[src/rtl/mem_arbiter.sv]
// mem_arbiter: shares one single-port memory between an instruction-side
// and a data-side client. A three-state FSM (IDLE, BUSY_I, BUSY_D) grants
// one client at a time, latches that client's request and drives the memory
// only from the latched copy until the memory answers with mem_resp.
// The data side wins a simultaneous request unless ARB_ROUND_ROBIN_EN is
// defined, in which case a tie goes to the client that was not granted last.
module mem_arbiter (
  input  logic        clk,
  input  logic        rst,
  input  logic        imem_read,
  input  logic        imem_write,
  input  logic [3:0]  imem_byte_enable,
  input  logic [31:0] imem_address,
  input  logic [31:0] imem_wdata,
  output logic        imem_resp,
  output logic [31:0] imem_rdata,
  input  logic        dmem_read,
  input  logic        dmem_write,
  input  logic [3:0]  dmem_byte_enable,
  input  logic [31:0] dmem_address,
  input  logic [31:0] dmem_wdata,
  output logic        dmem_resp,
  output logic [31:0] dmem_rdata,
  output logic        mem_read,
  output logic        mem_write,
  output logic [3:0]  mem_byte_enable,
  output logic [31:0] mem_address,
  output logic [31:0] mem_wdata,
  input  logic        mem_resp,
  input  logic [31:0] mem_rdata
);

  typedef enum logic [1:0] {
    IDLE   = 2'd0,
    BUSY_I = 2'd1,
    BUSY_D = 2'd2
  } state_t;

  state_t      r_state;
  state_t      w_next;
  logic        w_req_i;
  logic        w_req_d;
  logic        w_pick_d;
  logic        w_grant_i;
  logic        w_grant_d;

  logic        r_read;
  logic        r_write;
  logic [3:0]  r_be;
  logic [31:0] r_addr;
  logic [31:0] r_wdata;

  assign w_req_i = imem_read | imem_write;
  assign w_req_d = dmem_read | dmem_write;

`ifdef ARB_ROUND_ROBIN_EN
  // 1 = data side was granted last, 0 = instruction side
  logic r_last_d;

  // On a tie the data side wins only if the instruction side was served last
  assign w_pick_d = w_req_d & (~w_req_i | ~r_last_d);

  // Remember which client received the most recent grant
  always_ff @(posedge clk or posedge rst) begin
    if (rst) begin
      r_last_d <= 1'b0;
    end else if (w_grant_d) begin
      r_last_d <= 1'b1;
    end else if (w_grant_i) begin
      r_last_d <= 1'b0;
    end
  end
`else
  assign w_pick_d = w_req_d;
`endif

  // Arbitration, next-state and response routing
  always_comb begin
    w_next     = r_state;
    w_grant_i  = 1'b0;
    w_grant_d  = 1'b0;
    imem_resp  = 1'b0;
    imem_rdata = 32'd0;
    dmem_resp  = 1'b0;
    dmem_rdata = 32'd0;
    case (r_state)
      IDLE: begin
        if (w_pick_d) begin
          w_next    = BUSY_D;
          w_grant_d = 1'b1;
        end else if (w_req_i) begin
          w_next    = BUSY_I;
          w_grant_i = 1'b1;
        end
      end
      BUSY_I: begin
        if (mem_resp) begin
          imem_resp  = 1'b1;
          imem_rdata = mem_rdata;
          w_next     = IDLE;
        end
      end
      BUSY_D: begin
        if (mem_resp) begin
          dmem_resp  = 1'b1;
          dmem_rdata = mem_rdata;
          w_next     = IDLE;
        end
      end
      default: w_next = IDLE;
    endcase
  end

  // State register; reset abandons any in-flight transaction
  always_ff @(posedge clk or posedge rst) begin
    if (rst) begin
      r_state <= IDLE;
    end else begin
      r_state <= w_next;
    end
  end

  // Latch the granted request; strobes drop when the memory answers so the
  // memory sees nothing while the FSM sits in IDLE. Write beats read.
  always_ff @(posedge clk or posedge rst) begin
    if (rst) begin
      r_read  <= 1'b0;
      r_write <= 1'b0;
      r_be    <= 4'd0;
      r_addr  <= 32'd0;
      r_wdata <= 32'd0;
    end else if (w_grant_d) begin
      r_read  <= dmem_read & ~dmem_write;
      r_write <= dmem_write;
      r_be    <= dmem_byte_enable;
      r_addr  <= dmem_address;
      r_wdata <= dmem_wdata;
    end else if (w_grant_i) begin
      r_read  <= imem_read & ~imem_write;
      r_write <= imem_write;
      r_be    <= imem_byte_enable;
      r_addr  <= imem_address;
      r_wdata <= imem_wdata;
    end else if ((r_state != IDLE) && mem_resp) begin
      r_read  <= 1'b0;
      r_write <= 1'b0;
    end
  end

  assign mem_read        = r_read;
  assign mem_write       = r_write;
  assign mem_byte_enable = r_be;
  assign mem_address     = r_addr;
  assign mem_wdata       = r_wdata;

endmodule

[config.mk]
export PLATFORM = asap7
export DESIGN_NAME = mem_arbiter
export DESIGN_NICKNAME = d
export VERILOG_FILES = /design/src/rtl/mem_arbiter.sv
export SDC_FILE = /design/constraint.sdc
export NUM_CORES = 1
export LEC_CHECK = 0
export BUFFER_PORTS_ARGS = -buffer_cell BUFx2_ASAP7_75t_R
export CORE_MARGIN = 1
export CORE_UTILIZATION = 32
export CORNER = WC
export DETAILED_ROUTE_END_ITERATION = 12
export PLACE_DENSITY = 0.77
export SLEW_MARGIN = 40
export SYNTH_ARGS = -nofsm -noshare
export SYNTH_HDL_FRONTEND = slang
export SYNTH_SLANG_ARGS = --single-unit
[constraint.sdc]
# times in ps, capacitances in fF
create_clock -name clk -period 440 [get_ports clk]
set_input_delay 22 -clock clk [delete_from_list [all_inputs] [get_ports clk]]
set_output_delay 22 -clock clk [all_outputs]
set_load 0.5 [all_outputs]
Word-level counts from Yosys, hierarchy flattened
Index checks and enable logic that the tools add are counted.

Word-level logic and storage cells: 49. Output and inout bits: 136. Input port bits: 175. Register bits: 72.

Multiplexer cells: 26. Reduce and logical (&&, ||, !) cells: 7. Equal/unequal tests: 4. Bitwise gates (word level): 6.

Operators with widths (count): $mux W32 (7); $mux W1 (13); $mux W4 (2); $mux W2 (3); $pmux W2 S2 (1); $reduce_bool A2 Y1 (2); $ne A3 B3 Y1 const B (1); $reduce_bool A3 Y1 (1); $and A1 B1 Y1 (2); $eq A2 B1 Y1 const B (1); $eq A2 B2 Y1 const B (1); $logic_not A2 Y1 (1); $ne A2 B1 Y1 const B (1); $not A1 Y1 (2); $or A1 B1 Y1 (2); $reduce_and A2 Y1 (1); $reduce_or A2 Y1 (1); $logic_and A1 B1 Y1 (1).

Logic depth before layout (Yosys ltp)
Depth in word-level cells: 6. Depth in mapped cells: 5. Depth with buffers taken out: 3.

Worst setup path before layout
Ideal clock, no wire load.

Kind: reg2reg. From: register r_state[1]. To: register r_read (netlist: mem_read). Setup slack: 97.2 ps. Cell stages (with the launch flop): 6. Arrival time: 309.5 ps. Setup time: 33.3 ps. Data required time: 406.7 ps. Buffers on the path: 2. Clock period less this slack: 342.8 ps. Path through: DFFASRHQNx1 AND2x2 NAND2x1 BUFx2 AO32x1 BUFx2.

Longest elaborated chain between the ends: 4. Elaborated cells between the ends (all ways): 8. Classes of those cells: mux (4); reduce/logical (4).

Ends and longest elaborated chain: from (decl) (line 39) `state_t r_state;`; from (signal assigned) (line 119) `r_state <= w_next;`; $logic_not A2 Y1 (line 86) `case (r_state)`; $mux W1 (line 86); $mux W1 (line 138) `end else if (w_grant_i) begin`; $mux W1 (line 132) `end else if (w_grant_d) begin`; to (signal assigned) (line 133) `r_read <= dmem_read & ~dmem_write;`; to (signal assigned) (line 139) `r_read <= imem_read & ~imem_write;`; to (decl) (line 47) `logic r_read;`.

Several ways; a longest one is shown, not always the timed one. A chain may end at the register's enable or synchronous reset.

Worst setup path after layout
From: register r_state[0]. To: register r_wdata[1] (netlist: mem_wdata[1]).

Longest elaborated chain between the ends: 3. Elaborated cells between the ends (all ways): 5. Classes of those cells: mux (3); reduce/logical (2).

Ends and longest elaborated chain: $logic_not A2 Y1 (*) (line 86); $mux W1 (line 86); $mux W32 or $reduce_bool A2 Y1 (tied branches); to (signal assigned) (line 137) `r_wdata <= dmem_wdata;`; to (signal assigned) (line 143) `r_wdata <= imem_wdata;`; to (decl) (line 51) `logic [31:0] r_wdata;`.

Mark *: on every way between the ends. The rest lies on a longest branch, timed or not.

==> summary.md <==
| Metric | Value |
|---|---|
| Die area | 219 µm² |
| Aggregate negative setup slack | 0 ps |
| R2R setup slack | 20 ps |
| Clock network power share | 11.9% |
| IR Drop Worst-Case VDD | 0.00274 V |
| Gr usage total | roughly a tenth |
| Sequential element share of the synthesized area | between 50% and 60% |
| Share of flip-flops with an asynchronous set or reset | 100% |
| Fraction of power spent switching nets | 31.1% |
| Data required time at the worst endpoint | 504 ps |
| Hold depth | 4 |
| Final hold violation count | 0 |
| Most used cells in the layout excluding fill and tap cells | 590 x BUFx2_ASAP7_75t_R, 76 x INVx1_ASAP7_75t_R, 72 x DFFASRHQNx1_ASAP7_75t_R, 72 x TIEHIx1_ASAP7_75t_R, 68 x AO222x2_ASAP7_75t_R |
| I/O Pins | 311 |
| Max_slew headroom | 52.1% |
| Residual antenna-violating net count after detailed routing | 0 |
| Post-synth cell types | 19 |
| Internal cell power | 646 µW |
| Power Density | 9230 mW/mm² |
| Detail-routed net length per standard cell | 1.97 µm |
| Startpoint type of the worst setup path | register |
| Number of buffers created by CTS | 9 |
| Input/output buffers | 310 |
| Crit path arrival time | 484 ps |
| Pleak | 1150 nW |
| Vias in the first global route | 5719 |
| Commonest non-fill, non-tap cell in the layout | BUFx2_ASAP7_75t_R |
| Max_cap viols | 0 |
| Logic pwr share | 57.3% |
| Largest net degree at the start of global routing | 42 |
| First-pass GRT wire length | 2750 µm |
| Minimum clock period | about 420 ps |
| NetSw | 293 µW |
| Synth Register Bits | 72 |
| Buffer cell driving the clock tree root | BUFx4_ASAP7_75t_R |
| Unrepaired setup endpoints after global routing | false |
| Depth of the most critical reg-to-reg path | 5 |
| Fmax | 2.38 GHz |
| Sequential share of power | 30.7% |
| CTS tree | built |
| Worst-Skew Late Latency | between 90 and 100 ps |
| Worst Path Max Fanout | 33 |
| Total wire length | 2130 µm |
| Total power after layout | 940 µW |
| Number of warnings issued by yosys | 1 |
| Signed area change from the synthesized netlist to the final layout | 94.6% |
| Mapped cell area | 52.3 µm² |
| Effective utilization at floorplan | 32.3% |
| Clock transition at the register clock pins on the worst setup and hold paths after CTS | 33 ps |
| Layout Skew | 5.11 ps |
| Worst R2R Start | r_state[0]$_DFFE_PP0P_ |
| Die boundary width | 14.8 µm |
| Dpl cell area | around 79 µm² |
| Area of the core region | 162 µm² |
| DP Wirelength | 1310 µm |
| Critical path type | register to register |
| Crit. End Element | register |
| Count of H-tree levels built during CTS | 3 |
| Share of cells above drive strength 1 | 76.6% |
| Final clock period utilization by the worst path | 95.4% |
| DR iter-0 viols | 125 |
| Result of the run | complete, no violations |
| Hold Crit Class | input port to register |
| Vert. Die Dim | roughly 15 µm |
| Main synth FF type | DFFASRHQNx1_ASAP7_75t_R |
| Worst-case clock buffer depth | 2 |
| Fin util | a little over three fifths |
| Number of vias in the routed layout | 6540 |
| Final Slew Violations | 0 |
| TritonCTS Sinks | 72 |
| Overflow left after global routing | 0 |
| Final routed DRC violation total | 0 |
| Antenna diode instance count | 0 |
| Rows | 47 |
| Startpoint of the most critical setup path | r_state[0]$_DFFE_PP0P_ |
| Number of setup violations in the final report | 0 |
| Mapped Avg Cell Area | ~0.16 µm² |
| Transition time of the tightest slew-check pin | around 150 ps |
| Detailed Routing Iterations Pass 1 | 4 |
| Post-route standard cell area excluding fillers | 102 µm² |
| Routability Congestion | 0.560 |
| Worst min-delay path startpoint | mem_resp |
| Syn Inst Count | ~330 |
| Final Net Count | 1156 |
| Post-detailed-route via-to-cell ratio | 6.06 |
-- cell usage after synthesis, drive strengths merged, types with 2 or more instances --
cell type	n	area [µm²]
INV	77	3.37
DFFASRHQN	72	27.3
AO222	68	11.9
AND2	65	5.69
BUF	28	2.33
AND3	4	0.350
OA21	3	0.306
AO21	2	0.175
OR2	2	0.175
-- critical path, stage by stage (launching register included) --
cell	delay, ps
DFFASRHQNx1_ASAP7_75t_R	102
AND2x2_ASAP7_75t_R	55
AND4x2_ASAP7_75t_R	59
BUFx3_ASAP7_75t_R	74
AO222x2_ASAP7_75t_R	68
BUFx2_ASAP7_75t_R	28
-- metrics by stage --
step           std cells  hold slack, ps  setup WS, ps
6_report            1080            12.0          20.1
5_1_grt             1080            8.25          3.76
4_1_cts              961           -37.2          2.75
3_5_place_dp         784            67.2          57.5
3_3_place_gp         784            67.0          61.2
2_1_floorplan        399            41.8          88.4
-- per-layer routing --
| metal | up-vias | wire length [µm] | GRT usage, % | part of all wire (%) |
|---|---|---|---|---|
| M7 | - | 0 | 0 | 0 |
| M6 | 0 | 0 | 0 | 0 |
| M5 | 0 | 142 | 4.38 | 6.7 |
| M4 | 166 | 340 | 6.22 | 16 |
| M3 | 656 | 1020 | 19.9 | 48 |
| M2 | 3312 | 627 | 19.1 | 29 |
| M1 | 2406 | - | - | - |
-- cells by family after synthesis --
group / synth area share [%]
compound gates: 24.4
buf+inv: 10.9
flops: 52.2
other cells: 0.0836
simple gates: 12.5
-- power by group through the flow --
| stage | logic, mW | registers, mW | clock network, mW |
|---|---|---|---|
| floorplan | 0.266 | 0.288 | 0 |
| global placement | 0.402 | 0.289 | 0 |
| detailed placement | 0.406 | 0.291 | 0 |
| CTS | 0.490 | 0.287 | 0.114 |
| global route | 0.562 | 0.292 | 0.119 |
| finish | 0.539 | 0.289 | 0.112 |
-- repair_timing --
action                     in CTS  in global routing
setup buffers                   0                  2
gates resized for setup         3                  5
hold endpoints to repair      101                 70
hold buffers                  161                117
setup endpoints to repair      39                 64
-- state kept, by name, summed over array words and instances (netlist names) --
| register | cells |
|---|---|
| mem_write | 1 |
| mem_wdata | 32 |
| mem_read | 1 |
| mem_byte_enable | 4 |
| mem_address | 32 |
| r_state | 2 |
-- final timing paths --
path,endpoint
max reg2reg,mem_wdata[1]$_DFFE_PP0P_
min,r_state[1]$_DFFE_PP0P_
max in group asynchronous,mem_address[3]$_DFFE_PP0P_
min reg2reg,mem_write$_DFFE_PP0P_
max,mem_wdata[1]$_DFFE_PP0P_
min in group asynchronous,mem_wdata[3]$_DFFE_PP0P_
-- final cells by class --
type | instances | area [µm²]
Clock buffer | 13 | 1.65
Tie cell | 72 | 3.15
Timing Repair Buffer | 599 | 44.0
Fill cell | 767 | 60.0
Inverter | 77 | 3.40
Sequential cell | 72 | 27.3
Multi-Input combinational cell | 150 | 19.3
Clock inverter | 3 | 0.262
Tap cell | 94 | 2.74
(Power assumes the default switching activity.)
